## src/rtl/mips_pkg.sv

```systemverilog
// Shared MIPS encoding constants: the loader's encoder and the CPU's control
// unit both draw opcode/funct values from here.
package mips_pkg;

    typedef enum logic [3:0] {
        OP_ADD  = 4'd0,
        OP_SUB  = 4'd1,
        OP_AND  = 4'd2,
        OP_OR   = 4'd3,
        OP_SLT  = 4'd4,
        OP_LW   = 4'd5,
        OP_SW   = 4'd6,
        OP_ADDI = 4'd7,
        OP_BEQ  = 4'd8
    } op_kind_t;

    localparam logic [5:0] R_TYPE = 6'b000000;
    localparam logic [5:0] LW     = 6'b100011;
    localparam logic [5:0] SW     = 6'b101011;
    localparam logic [5:0] ADDI   = 6'b001000;
    localparam logic [5:0] BEQ    = 6'b000100;

    localparam logic [5:0] ADD_F  = 6'b100000;
    localparam logic [5:0] SUB_F  = 6'b100010;
    localparam logic [5:0] AND_F  = 6'b100100;
    localparam logic [5:0] OR_F   = 6'b100101;
    localparam logic [5:0] SLT_F  = 6'b101010;

    typedef enum logic [1:0] {
        IDLE  = 2'd0,
        LOAD  = 2'd1,
        DONE  = 2'd2,
        ERROR = 2'd3
    } state_t;

endpackage

```

## src/rtl/instr_encode.sv

```systemverilog
// Combinational packer: symbolic instruction fields to a 32-bit MIPS word.
// Codes outside op_kind_t yield a zero word and raise illegal.
module instr_encode
    import mips_pkg::*;
(
    input  logic [3:0]  op,
    input  logic [4:0]  rs,
    input  logic [4:0]  rt,
    input  logic [4:0]  rd,
    input  logic [15:0] imm,
    output logic [31:0] word,
    output logic        illegal
);

    always_comb begin
        word    = '0;
        illegal = 1'b0;
        case (op)
            OP_ADD:  word = {R_TYPE, rs, rt, rd, 5'b00000, ADD_F};
            OP_SUB:  word = {R_TYPE, rs, rt, rd, 5'b00000, SUB_F};
            OP_AND:  word = {R_TYPE, rs, rt, rd, 5'b00000, AND_F};
            OP_OR:   word = {R_TYPE, rs, rt, rd, 5'b00000, OR_F};
            OP_SLT:  word = {R_TYPE, rs, rt, rd, 5'b00000, SLT_F};
            OP_LW:   word = {LW,   rs, rt, imm};
            OP_SW:   word = {SW,   rs, rt, imm};
            OP_ADDI: word = {ADDI, rs, rt, imm};
            OP_BEQ:  word = {BEQ,  rs, rt, imm};
            default: illegal = 1'b1;
        endcase
    end

endmodule

```

## src/rtl/prog_encoder.sv

```systemverilog
// Instruction-memory loader: encodes streamed instructions, writes them to
// consecutive addresses from 0, and holds the CPU in reset until loaded.
module prog_encoder
    import mips_pkg::*;
#(
    parameter int ADDR_W = 6
) (
    input  logic              clk,
    input  logic              rst_n,
    input  logic              start,
    input  logic              in_valid,
    output logic              in_ready,
    input  logic [3:0]        in_op,
    input  logic [4:0]        in_rs,
    input  logic [4:0]        in_rt,
    input  logic [4:0]        in_rd,
    input  logic [15:0]       in_imm,
    input  logic              in_last,
    output logic              imem_we,
    output logic [ADDR_W-1:0] imem_addr,
    output logic [31:0]       imem_wdata,
    output logic [ADDR_W:0]   word_count,
    output logic              done,
    output logic              err,
    output logic              cpu_rst_n
);

    state_t            state;
    state_t            state_d;
    logic [ADDR_W-1:0] addr;
    logic [ADDR_W:0]   count;
    logic              we_q;
    logic [31:0]       wdata_q;
    logic              last_pending;

    logic [31:0]       enc_word;
    logic              enc_illegal;
    logic              at_top;
    logic              accept;
    logic              wr_ok;

    instr_encode u_enc (
        .op      (in_op),
        .rs      (in_rs),
        .rt      (in_rt),
        .rd      (in_rd),
        .imm     (in_imm),
        .word    (enc_word),
        .illegal (enc_illegal)
    );

    // A write pending to the top address must not be followed by another
    // accept, otherwise that item would be taken and then silently dropped.
    assign at_top   = (addr == '1);
    assign in_ready = (state == LOAD) && !start && !last_pending && !(we_q && at_top);
    assign accept   = in_valid && in_ready;
    assign wr_ok    = accept && !enc_illegal;

    always_ff @(posedge clk) begin
        if (!rst_n) begin
            state <= IDLE;
        end else begin
            state <= state_d;
        end
    end

    always_comb begin
        state_d = state;
        if (start) begin
            state_d = LOAD;
        end else if (state == LOAD) begin
            if (accept && enc_illegal) begin
                state_d = ERROR;
            end else if (we_q && last_pending) begin
                state_d = DONE;
            end else if (we_q && at_top) begin
                state_d = ERROR;
            end
        end
    end

    always_ff @(posedge clk) begin
        if (!rst_n) begin
            addr         <= '0;
            count        <= '0;
            we_q         <= 1'b0;
            wdata_q      <= '0;
            last_pending <= 1'b0;
        end else if (start) begin
            addr         <= '0;
            count        <= '0;
            we_q         <= 1'b0;
            wdata_q      <= '0;
            last_pending <= 1'b0;
        end else begin
            if (we_q) begin
                count <= count + 1'b1;
                if (!at_top) begin
                    addr <= addr + 1'b1;
                end
            end
            we_q <= wr_ok;
            if (wr_ok) begin
                wdata_q <= enc_word;
                if (in_last) begin
                    last_pending <= 1'b1;
                end
            end
        end
    end

    assign imem_we    = we_q;
    assign imem_addr  = addr;
    assign imem_wdata = wdata_q;
    assign word_count = count;
    assign done       = (state == DONE);
    assign err        = (state == ERROR);
    assign cpu_rst_n  = (state == DONE);

endmodule
```

## config.mk

```make
export PLATFORM = asap7
export DESIGN_NAME = prog_encoder
export DESIGN_NICKNAME = d
export VERILOG_FILES = /design/src/rtl/mips_pkg.sv /design/src/rtl/instr_encode.sv /design/src/rtl/prog_encoder.sv
export SDC_FILE = /design/constraint.sdc
export NUM_CORES = 1
export LEC_CHECK = 0
export BUFFER_PORTS_ARGS = -buffer_cell BUFx4_ASAP7_75t_R
export CAP_MARGIN = 40
export CORE_MARGIN = 3
export CORE_UTILIZATION = 45
export CORNER = BC
export CTS_CLUSTER_DIAMETER = 15
export CTS_CLUSTER_SIZE = 14
export DETAILED_ROUTE_END_ITERATION = 8
export GPL_TIMING_DRIVEN = 0
export MAX_ROUTING_LAYER = M5
export PLACE_DENSITY = 0.87
export SLEW_MARGIN = 20
export SYNTH_ARGS = -nofsm -noshare
export SYNTH_HDL_FRONTEND = slang
export SYNTH_SLANG_ARGS = --single-unit
```

## constraint.sdc

```tcl
# times in ps, capacitances in fF
create_clock -name clk -period 181 [get_ports clk]
set_clock_uncertainty 10 [all_clocks]
set_input_delay 36.2 -clock clk [delete_from_list [all_inputs] [get_ports clk]]
set_output_delay 36.2 -clock clk [all_outputs]
set_load 10 [all_outputs]
```

==> metrics.md, run 1 <==
| Metric | Value |
|---|---|
| Post-synthesis register bit count | 46 |
| YS warnings | 1 |
| Port Buf Inserts | 86 |
| N_diodes | 0 |
| Slew Limit Fails | 0 |
| Power, Total | between 0.6 and 0.7 mW |
| Layout area overhead | 58.6% |
| Level count of the clock H-tree | 2 |
| Failing checks | negative setup slack |
| CP Class | reg -> out |
| Post-DP HPWL | between 700 and 800 um |
| Mapped Cells | about 230 |
| DRC viols | 0 |
| Largest net degree at the start of global routing | 16 |
| Fmax | between 4000 and 5000 MHz |
| Hold Fails Final Rpt | 0 |
| TritonCTS Sinks | 46 |
| GPL Wtd Cong | between 0.5 and 0.6 |
| Slew HR | approximately 88% |
| Final setup violation count | 37 |
| Reg clk slew, reported paths | about 34 ps |
| Core area | 60.4 um^2 |
| Die Width | about 14 um |
| Drt first pass iters | 4 |
| Startpoint types | register |
| Num CTS Buffers | 5 |
| Die height | 14.1 um |
| Post-synthesis sequential area ratio | a little under half |
| FF-to-FF Start | imem_addr[1] |
| Fraction of layout cells with a size suffix above 1 | a little over half |
| Clock tree from TritonCTS | done |
| Via-per-instance ratio | 6.11 |
| Syn avg cell area | between 0.1 and 0.15 um^2 |
| Post-synth cell types | 32 |
| FF-to-FF End | imem_wdata[29] |
| Cell chain of the critical path | OR4x2, OR2x6, AND5x2, BUFx6f |
| Finished Core Util | 76.6% |
| Tmin final | 227 ps |
| Final Cycle Share | 125% |
| Worst VDD drop | 0.00404 V |
| Via count | about 2600 |
| Synthesized area | ~29 um^2 |
| GRT overflow | 0 |
| RSZ-0062 raised after global routing | yes |
| Die area | between 150 and 200 um^2 |
| Vias in the first global route | roughly 2500 |
| Antenna-violating nets left | 0 |
| FF-to-FF setup slack | -33 ps |
| Wire per inst | 2.21 um |
| Bufs on Longest Clock Path | 2 |
| Crit end category | output port |
| Pleak | 35.5 nW |
| Status | finished with violations |
| Ys flop type | DFFHQNx1 |
| Worst-Margin Slew | roughly 40 ps |
| First-pass GRT wire length | 1.36 mm |
| Commonest non-fill, non-tap cell in the layout | BUFx4 |
| Worst hold path class | in -> reg |
| MaxCap Viol Count | 0 |
| Slowest-stage cell, CP | DFFHQNx1 |
| Critical Path Start | imem_addr[1] |
| Setup WS post-layout | -46.1 ps |
| Setup WS pre-CTS | -29.2 ps |
| CP required | around 130 ps |
| Fraction of registers with async set/reset | 0% |
| Root Driver | BUFx2 |
| Post-Syn Nets | about 270 |
| Reg2reg path depth | 7 |
| Power Dens Cells | about 15000 nW/um^2 |
| Fillers | 281 |
| Worst Path Arrival | between 150 and 200 ps |
| CP max FO | 4 |
| End of the critical path | in_ready |
| Max incr delay on CP | just under 50 ps |
| Total Wirelength | 936 um |
| Overall routing resource usage | under 10% |
| Skew-Pair Late Insertion Delay | approximately 43 ps |
| Most frequent cells in the layout | BUFx4 (72), INVx1 (45), DFFHQNx1 (44), BUFx2 (31), AO32x1 (30) |
| DRT iter0 DRCs | around 110 |
| Std-Cell Rows | 28 |
| Starting Density | 48.3% |
| Io pins | 90 |
| Final net count | between 400 and 500 |
-- Yosys cell counts, drive strengths merged, types with 2 or more instances --
cell | instances | area share (%)
AO22 | 7 | 3.1
AND3 | 10 | 3.0
OR4 | 4 | 1.4
AO32 | 30 | 12
OA211 | 4 | 1.6
INV | 51 | 7.6
XNOR2 | 3 | 1.7
NOR2 | 4 | 1.2
AND4 | 2 | 0.75
BUF | 16 | 4.8
XOR2 | 2 | 1.1
AND2 | 8 | 2.6
OR3 | 7 | 2.1
OAI21 | 3 | 1.2
OA21 | 5 | 1.7
OR2 | 4 | 1.5
AND5 | 2 | 0.80
DFFHQN | 46 | 46
AO21 | 10 | 3.0
NAND2 | 4 | 1.2
-- report_power, final --
group	total, mW	switching (mW)	internal [mW]	leakage, nW
Clock	0.187	0.138	0.0497	0.397
Sequential	0.385	0.00110	0.383	7.67
Combinational	0.104	0.0437	0.0602	27.4
-- metal layers --
metal | track usage (%) | wire length [um] | vias up
M7 | - | 0 | -
M6 | - | 0 | 0
M5 | 3.21 | 88 | 0
M4 | 4.27 | 130 | 49
M3 | 9.64 | 401 | 158
M2 | 10.4 | 316 | 1320
M1 | - | - | 1056
-- state kept, by name (all words and copies together) (netlist names) --
register	count
word_count	7
last_pending	1
imem_wdata	29
state	2
imem_addr	6
imem_we	1
-- area by class of cell --
cell class                 count  area, um^2  share of cell area [%]
sequential                    46        13.4                    29.0
clock buffer                   5       0.365                   0.787
timing repair buffer         134        13.9                    30.0
buffer                        15        1.57                    3.40
tap                           56        1.63                    3.53
inverter                      51        2.38                    5.13
tie                            1      0.0437                  0.0945
clock inverter                 3       0.248                   0.535
multi-input combinational    112        12.7                    27.4
-- worst min-delay path by stage --
stage	from	endpoint	slack, ps	cells past startpoint
finish	in_op[1]	imem_wdata[29]	3	2
global route	in_op[1]	imem_wdata[29]	0.9	2
CTS	in_imm[9]	imem_wdata[9]	0.5	2
detailed placement	imem_addr[5]	imem_addr[5]	29	1
global placement	imem_addr[5]	imem_addr[5]	28	1
floorplan	rst_n	word_count[0]	26	1
-- stage by stage --
step / cell area (um^2) / hold WS (ps) / instances / TNS, ps
3_3_place_gp: 40.2 / 28.1 / 368 / -822
2_1_floorplan: 29.7 / 26.2 / 226 / -181
3_5_place_dp: 40.2 / 28.8 / 368 / -838
4_1_cts: 44.6 / 0.535 / 407 / -1270
6_report: 46.3 / 2.78 / 423 / -931
5_1_grt: 46.3 / 0.851 / 423 / -1152
-- worst max-delay path: cells and delay by family, from the launching register on --
kind,cells,cell delay [ps]
flops,1,49
simple gates,3,71
buf+inv,1,16
-- what timing repair did --
item | 4_1_cts | 5_1_grt
hold endpoints to repair | 13 | 7
setup buffers | 16 | 12
hold buffers | 12 | 7
pin swaps | 18 | 7
gates cloned | 3 | 1
gates resized for setup | 43 | 22
setup endpoints to repair | 41 | 47
-- cells by family (layout without fill, tap and decap cells) --
kind of cell	Yosys count	in the layout	share of synthesized area [%]
AND/OR/NAND/NOR	47	47	15.6
flip-flops	46	46	46.0
XOR/XNOR	5	5	2.80
other	1	1	0.150
AO/OA/AOI/OAI	60	60	23.1
buffers and inverters	67	208	12.4
No activity file was read; power rests on OpenSTA's default activity.
==> inputs of run 2 (changes only) <==
--- a/config.mk
+++ b/config.mk
@@ -10,6 +10,7 @@
 export CORE_MARGIN = 3
 export CORE_UTILIZATION = 45
 export CORNER = BC
+export CTS_BUF_LIST = BUFx8_ASAP7_75t_R BUFx16f_ASAP7_75t_R
 export CTS_CLUSTER_DIAMETER = 15
 export CTS_CLUSTER_SIZE = 14
 export DETAILED_ROUTE_END_ITERATION = 8
==> run 2 against run 1 <==
Against the previous run: the flow still finishes with violations (negative setup slack); non-clock buffer count fell by 26; sequential share of layout area is 1.2 points higher; total power rose by 12%; global-route usage shrank 0.22 points; combinational power fell by 11%; routed wire length down 4.5%; cell area down 4.0%; clock power rose by 48%; final cell count decreased by 6.1%; sequential power about the same; first-iteration DRC count shrank 48%; critical endpoint unchanged.
==> metrics.md, run 2 (synthesized netlist as in run 1, its figures left out) <==
| Metric | Value |
|---|---|
| GPL Wtd Cong | 0.576 (unchanged) |
| Multi-input combinational cell area | 12.6 um^2 (-0.46%) |
| Setup TNS | -674 ps (+258 ps) |
| Clock tree from TritonCTS | done |
| Post-DP HPWL | 702 um (unchanged) |
| Std-Cell Rows | 28 (unchanged) |
| Starting Density | 48.3% (unchanged) |
| DRT iter0 DRCs | 56 (-48%) |
| Commonest non-fill, non-tap cell in the layout | BUFx4 |
| Setup WS post-layout | -35.7 ps (+10.3 ps) |
| Fmax | 4610 MHz (+4.8%) |
| MaxCap Viol Count | 0 (unchanged) |
| Level count of the clock H-tree | 2 (unchanged) |
| Max FFs per register | 29 (unchanged) |
| Sequential cell area | 13.4 um^2 (unchanged) |
| Final Cycle Share | 120% (-5.7 points) |
| Total Wirelength | 894 um (-4.5%) |
| Layout area overhead | 52.2% |
| Num CTS Buffers | 5 (unchanged) |
| First-pass GRT wire length | 1.32 mm (-3.2%) |
| Slowest-stage cell, CP | DFFHQNx1 |
| Port Buf Inserts | 86 (unchanged) |
| Largest net degree at the start of global routing | 16 (unchanged) |
| Wire per inst | 2.25 um (+1.8%) |
| Failing checks | negative setup slack |
| Reg clk slew, reported paths | 15 ps (-19 ps) |
| Worst Path Arrival | 171 ps (-10 ps) |
| Die height | 14.1 um (unchanged) |
| Max incr delay on CP | 45 ps (-4 ps) |
| Crit end category | output port |
| Slew Limit Fails | 0 (unchanged) |
| Die area | 197 um^2 (unchanged) |
| Status | finished with violations |
| Hold Fails Final Rpt | 0 (unchanged) |
| Power, Total | 0.757 mW (+12%) |
| Family with the most delay on the worst path | simple AND/OR/NAND/NOR gates |
| CP Class | reg -> out |
| DRC viols | 0 (unchanged) |
| RSZ-0062 raised after global routing | yes |
| Worst VDD drop | 0.00678 V (+68%) |
| TritonCTS Sinks | 46 (unchanged) |
| Hold buffer count at CTS | 0 (-12) |
| Overall routing resource usage | 6.97% (-0.22 points) |
| Power Dens Cells | 17000 nW/um^2 (+17%) |
| Tmin final | 217 ps (-10.3 ps) |
| Fraction of layout cells with a size suffix above 1 | 49.0% (-4.7 points) |
| Core area | 60.4 um^2 (unchanged) |
| Worst-Margin Slew | 40.8 ps (+1.60 ps) |
| Pleak | 33.6 nW (-5.4%) |
| Die Width | 14.1 um (unchanged) |
| Fillers | 311 (+11%) |
| Via-per-instance ratio | 6.34 (+3.9%) |
| Final net count | 380 (-6.4%) |
| N_diodes | 0 (unchanged) |
| Worst hold path class | in -> reg |
| Cell chain of the critical path | OR4x2, OR2x6, AND5x2, BUFx6f |
| Antenna-violating nets left | 0 (unchanged) |
| CP required | 135 ps (about the same) |
| Bufs on Longest Clock Path | 2 (unchanged) |
| Skew-Pair Late Insertion Delay | 37 ps (-5 ps) |
| Vias in the first global route | 2372 (-3.9%) |
| CP bufs+invs | 1 (unchanged) |
| Most frequent cells in the layout | BUFx4 (79), INVx1 (48), DFFHQNx1 (44), AO32x1 (30), BUFx6f (18) |
| Startpoint types | register |
| Final setup violation count | 34 (-8.1%) |
| Drt first pass iters | 4 (unchanged) |
| GRT overflow | 0 (unchanged) |
| Slew HR | 87.2% (-0.50 points) |
| CP max FO | 4 (unchanged) |
| Hold_ws | 5.30 ps (+2.52 ps) |
| Root Driver | BUFx8 |
| Io pins | 90 (unchanged) |
| Via count | 2518 (-2.5%) |
## run 2: where the power goes
part | switching [mW] | total (mW) | internal (mW) | leakage, nW
sequential | 0.00103 | 0.386 | 0.385 | 7.67
combinational | 0.0404 | 0.0927 | 0.0522 | 25.0
clock | 0.142 | 0.277 | 0.136 | 0.940
total | 0.183 | 0.757 | 0.574 | 33.6
## run 2: metrics by stage
| step | instances | area [um^2] | worst slack, ps | utilization (%) |
|---|---|---|---|---|
| floorplan | 226 | 29.7 | -6.18 | - |
| global placement | 368 | 40.2 | -28.5 | 66.5 |
| detailed placement | 368 | 40.2 | -29.2 | 66.5 |
| CTS | 394 | 43.8 | -38.8 | 72.5 |
| global route | 397 | 44.4 | -40.3 | 73.5 |
| finish | 397 | 44.4 | -35.7 | 73.5 |
## run 2: path summary, 6_finish.rpt
path,slack (ps),start,end,cells past startpoint
min reg2reg,33,imem_wdata[29],imem_wdata[29],2
min,5,in_rt[4],imem_wdata[20],2
max,-36,imem_addr[1],in_ready,4
max reg2reg,-23,imem_addr[1],imem_wdata[29],7
## run 2: per-layer routing
| layer | track usage [%] | vias to the layer above | routed length (um) |
|---|---|---|---|
| M1 | - | 1004 | - |
| M2 | 10.3 | 1288 | 304 |
| M3 | 9.26 | 177 | 365 |
| M4 | 3.99 | 49 | 147 |
| M5 | 3.03 | 0 | 77 |
| M6 | - | 0 | 0 |
| M7 | - | - | 0 |
## run 2: worst reg2reg max path: cells and delay by family (launching register included)
| kind | cells | stage delay (ps) |
|---|---|---|
| AOI/OAI and AO/OA | 1 | 19 |
| and+or+nand+nor | 4 | 96 |
| buffers and inverters | 2 | 26 |
| DFF | 1 | 45 |
## run 2: what timing repair did
item,CTS,global route
cloned,5,0
pin swaps,20,12
setup buffers,13,6
endpoints found under the setup margin,36,41
resized for setup,34,14
## run 2: layout make-up
| type | count | share of cell area (%) |
|---|---|---|
| Sequential cell | 46 | 30.3 |
| Multi-Input combinational cell | 112 | 28.5 |
| Timing Repair Buffer | 108 | 26.3 |
| Inverter | 51 | 5.15 |
| Tap cell | 56 | 3.68 |
| Buffer | 15 | 3.54 |
| Clock buffer | 5 | 1.97 |
| Clock inverter | 3 | 0.558 |
| Tie cell | 1 | 0.0985 |
==> inputs of run 3 (changes only) <==
--- a/config.mk
+++ b/config.mk
@@ -5,10 +5,11 @@
 export SDC_FILE = /design/constraint.sdc
 export NUM_CORES = 1
 export LEC_CHECK = 0
+export ABC_AREA = 1
 export BUFFER_PORTS_ARGS = -buffer_cell BUFx4_ASAP7_75t_R
 export CAP_MARGIN = 40
 export CORE_MARGIN = 3
-export CORE_UTILIZATION = 45
+export CORE_UTILIZATION = 47
 export CORNER = BC
 export CTS_BUF_LIST = BUFx8_ASAP7_75t_R BUFx16f_ASAP7_75t_R
 export CTS_CLUSTER_DIAMETER = 15
==> run 3 against run 2 <==
Against the previous run: the flow still finishes with violations (negative setup slack); die area increased by 8.2%; register-to-register slack improved by 5 ps; worst setup slack better by 11 ps; clock-buffer cell count up 1; total power increased by 11%; largest cell class is now multi-input gates; largest power group unchanged; critical endpoint unchanged; global-route usage fell by 0.22 points; final cell count rose by 17%; combinational power is 40% higher.
==> metrics.md, run 3 <==
| Metric | Value |
|---|---|
| Die height | 14.6 um (+4.0%) |
| Setup WS pre-CTS | -49.6 ps (-20.4 ps) |
| Startpoint types | register |
| Root Driver | BUFx8 |
| Drt first pass iters | 2 (-2) |
| Cell chain of the critical path | NOR2x2, NAND3x2, OAI21x1, INVx1, BUFx6f |
| Vias in the first global route | 2644 (+11%) |
| Share of the synthesized area in the top cell type | 38.4% (-7.5 points) |
| Placed insts | 435 (+18%) |
| CP Class | reg -> out |
| Commonest non-fill, non-tap cell in the layout | BUFx4 |
| Tmin final | 206 ps (-11.0 ps) |
| Post-synthesis compound-gate area fraction | 21.6% (-1.5 points) |
| First-pass GRT wire length | 1.40 mm (+6.1%) |
| Post-synth cell types | 27 (-16%) |
| Wire per inst | 1.96 um (-13%) |
| Pleak | 36.9 nW (+9.9%) |
| Core area | 71.9 um^2 (+19%) |
| Synth cell count leaders | INVx1 (67), DFFHQNx1 (46), NAND2x1 (22) |
| Sequential share of power | 46.2% (-4.9 points) |
| Overall routing resource usage | 6.75% (-0.22 points) |
| Skew-Pair Late Insertion Delay | 37 ps (about the same) |
| Layout area overhead | 47.7% |
| Largest family of logic cells by synthesized area | simple AND/OR/NAND/NOR gates |
| Post-synthesis register bit count | 46 (unchanged) |
| Final Cycle Share | 114% (-6.1 points) |
| Clock power share | 38.4% (+1.7 points) |
| Slowest-stage cell, CP | DFFHQNx1 |
| Fraction of registers with async set/reset | 0% (unchanged) |
| Io pins | 90 (unchanged) |
| Post-synthesis sequential area ratio | 38.4% (-7.5 points) |
| Mapped Cells | 285 (+26%) |
| Worst Path Arrival | 159 ps (-11 ps) |
| Crit end category | output port |
| Antenna-violating nets left | 0 (unchanged) |
| Status | finished with violations |
| GPL Wtd Cong | 0.550 (-4.5%) |
| TritonCTS Sinks | 46 (unchanged) |
| CP required | 135 ps (about the same) |
| Ys flop type | DFFHQNx1 |
| Via count | 2626 (+4.3%) |
| Post-DP HPWL | 742 um (+5.8%) |
| DRC viols | 0 (unchanged) |
| Clock tree from TritonCTS | done |
| Power Dens Cells | 16300 nW/um^2 (-4.3%) |
| Psw | 0.212 mW (+16%) |
| Synthesized area | 34.9 um^2 (+20%) |
| Post-Syn Nets | 325 (+22%) |
| Final net count | 443 (+17%) |
| CP max FO | 3 (-1) |
| Level count of the clock H-tree | 2 (unchanged) |
| Final setup violation count | 32 (-5.9%) |
| Area leader, netlist | DFFHQNx1 |
| Fmax | 4860 MHz (+5.4%) |
| Total Wirelength | 914 um (+2.2%) |
| N_diodes | 0 (unchanged) |
| RSZ-0062 raised after global routing | yes |
| Std-Cell Rows | 31 (+11%) |
| Bufs on Longest Clock Path | 2 (unchanged) |
| Max incr delay on CP | 48 ps (+3 ps) |
| Slew HR | 76.1% (-11 points) |
| Largest net degree at the start of global routing | 16 (unchanged) |
| Setup WS post-layout | -24.7 ps (+11.0 ps) |
| Hold Fails Final Rpt | 0 (unchanged) |
| Num CTS Buffers | 5 (unchanged) |
| YS warnings | 1 (unchanged) |
| Starting Density | 48.6% (+0.26 points) |
| Syn avg cell area | 0.122 um^2 (-5.2%) |
| Failing checks | negative setup slack |
| Most frequent cell after synthesis | INVx1 |
| Port Buf Inserts | 88 (+2.3%) |
| Via-per-instance ratio | 5.64 (-11%) |
| MaxCap Viol Count | 0 (unchanged) |
| Xor/xnor share of the synthesized area | 0% (-2.8 points) |
| Die Width | 14.6 um (+4.0%) |
| Dominant cells by area after synthesis | DFFHQNx1 (38%), INVx1 (8.4%), AOI21x1 (6.3%) |
| Fraction of layout cells with a size suffix above 1 | 49.5% (+0.53 points) |
| Max FFs per register | 29 (unchanged) |
| Simple logic cell fraction of the synthesized area | 26.9% (+11 points) |
| Die area | 214 um^2 (+8.2%) |
| Sw Ratio | 25.2% (+1.0 points) |
| Hold buffer count at CTS | 0 (unchanged) |
| DRT iter0 DRCs | 23 (-59%) |
| Slew Limit Fails | 0 (unchanged) |
| Adder-cell share of the synthesized area | 0% (unchanged) |
| Combinational share of power | 15.5% (+3.2 points) |
| Worst hold path class | in -> reg |
| Finished Layout Cells | 466 (+17%) |
| Worst-Margin Slew | 76.5 ps (+35.7 ps) |
| GRT overflow | 0 (unchanged) |
| Most frequent cells in the layout | BUFx4 (80), INVx1 (64), DFFHQNx1 (44), NAND2x2 (21), AOI21x1 (19) |
| Internal Power | 0.628 mW (+9.5%) |
| Reg clk slew, reported paths | 14 ps (about the same) |
| Worst VDD drop | 0.00594 V (-12%) |
==> run 3: layout make-up <==
type | instances | area (um^2)
Buffer | 13 | 1.46
Clock buffer | 6 | 1.20
Clock inverter | 2 | 0.160
Fill cell | 349 | 20.3
Inverter | 71 | 3.21
Multi-Input combinational cell | 153 | 18.1
Sequential cell | 46 | 13.4
Tap cell | 62 | 1.81
Tie cell | 1 | 0.0437
Timing Repair Buffer | 112 | 12.2
==> run 3: critical path: cells and delay by family (launching register included) <==
kind / cells / cell delay (ps)
AO/OA/AOI/OAI: 1 / 15
buffers and inverters: 2 / 29
flip-flops: 1 / 48
AND/OR/NAND/NOR: 2 / 28
==> run 3: cell families (layout without fill, tap and decap cells) <==
| kind of cell | after synthesis | in the layout |
|---|---|---|
| DFF | 46 | 46 |
| other | 1 | 1 |
| buffers and inverters | 85 | 204 |
| AOI/OAI and AO/OA | 68 | 68 |
| and+or+nand+nor | 85 | 85 |
==> run 3: power by group through the flow <==
stage / clock network (mW) / registers, mW / logic [mW]
6_report: 0.322 / 0.388 / 0.130
3_3_place_gp: 0 / 0.401 / 0.112
4_1_cts: 0.326 / 0.388 / 0.130
3_5_place_dp: 0 / 0.401 / 0.113
2_1_floorplan: 0 / 0.401 / 0.0677
5_1_grt: 0.336 / 0.388 / 0.135
==> run 3: through the flow <==
step	setup TNS (ps)	power (mW)	instance area, um^2	utilization, %	hold slack [ps]
3_3_place_gp	-1103	0.513	45.7	63.6	33.8
4_1_cts	-398	0.844	51.2	71.2	5.95
3_5_place_dp	-1197	0.514	45.7	63.6	34.9
5_1_grt	-614	0.859	51.6	71.8	5.33
2_1_floorplan	-481	0.469	34.9	-	28.2
6_report	-364	0.840	51.6	71.8	6.04
==> run 3: metal layers <==
metal,global-route usage [%],routed length (um)
M6,-,0
M3,9.80,404
M5,2.25,74
M7,-,0
M4,4.59,144
M2,9.00,291
==> run 3: repair_timing <==
| action | 4_1_cts | 5_1_grt |
|---|---|---|
| pin swaps | 20 | 18 |
| cloned | 5 | 0 |
| endpoints found under the setup margin | 34 | 43 |
| resized for setup | 53 | 13 |
| setup buffers | 15 | 8 |
| hold endpoints to repair | 0 | 0 |
==> run 3: worst paths after layout <==
check | start | to | slack, ps | depth (start not counted)
worst max register to register | imem_addr[0] | imem_wdata[7] | -18 | 9
worst max-delay path | imem_addr[4] | in_ready | -25 | 5
worst min register to register | imem_wdata[0] | imem_wdata[0] | 35 | 3
worst min-delay path | in_imm[11] | imem_wdata[11] | 6 | 3
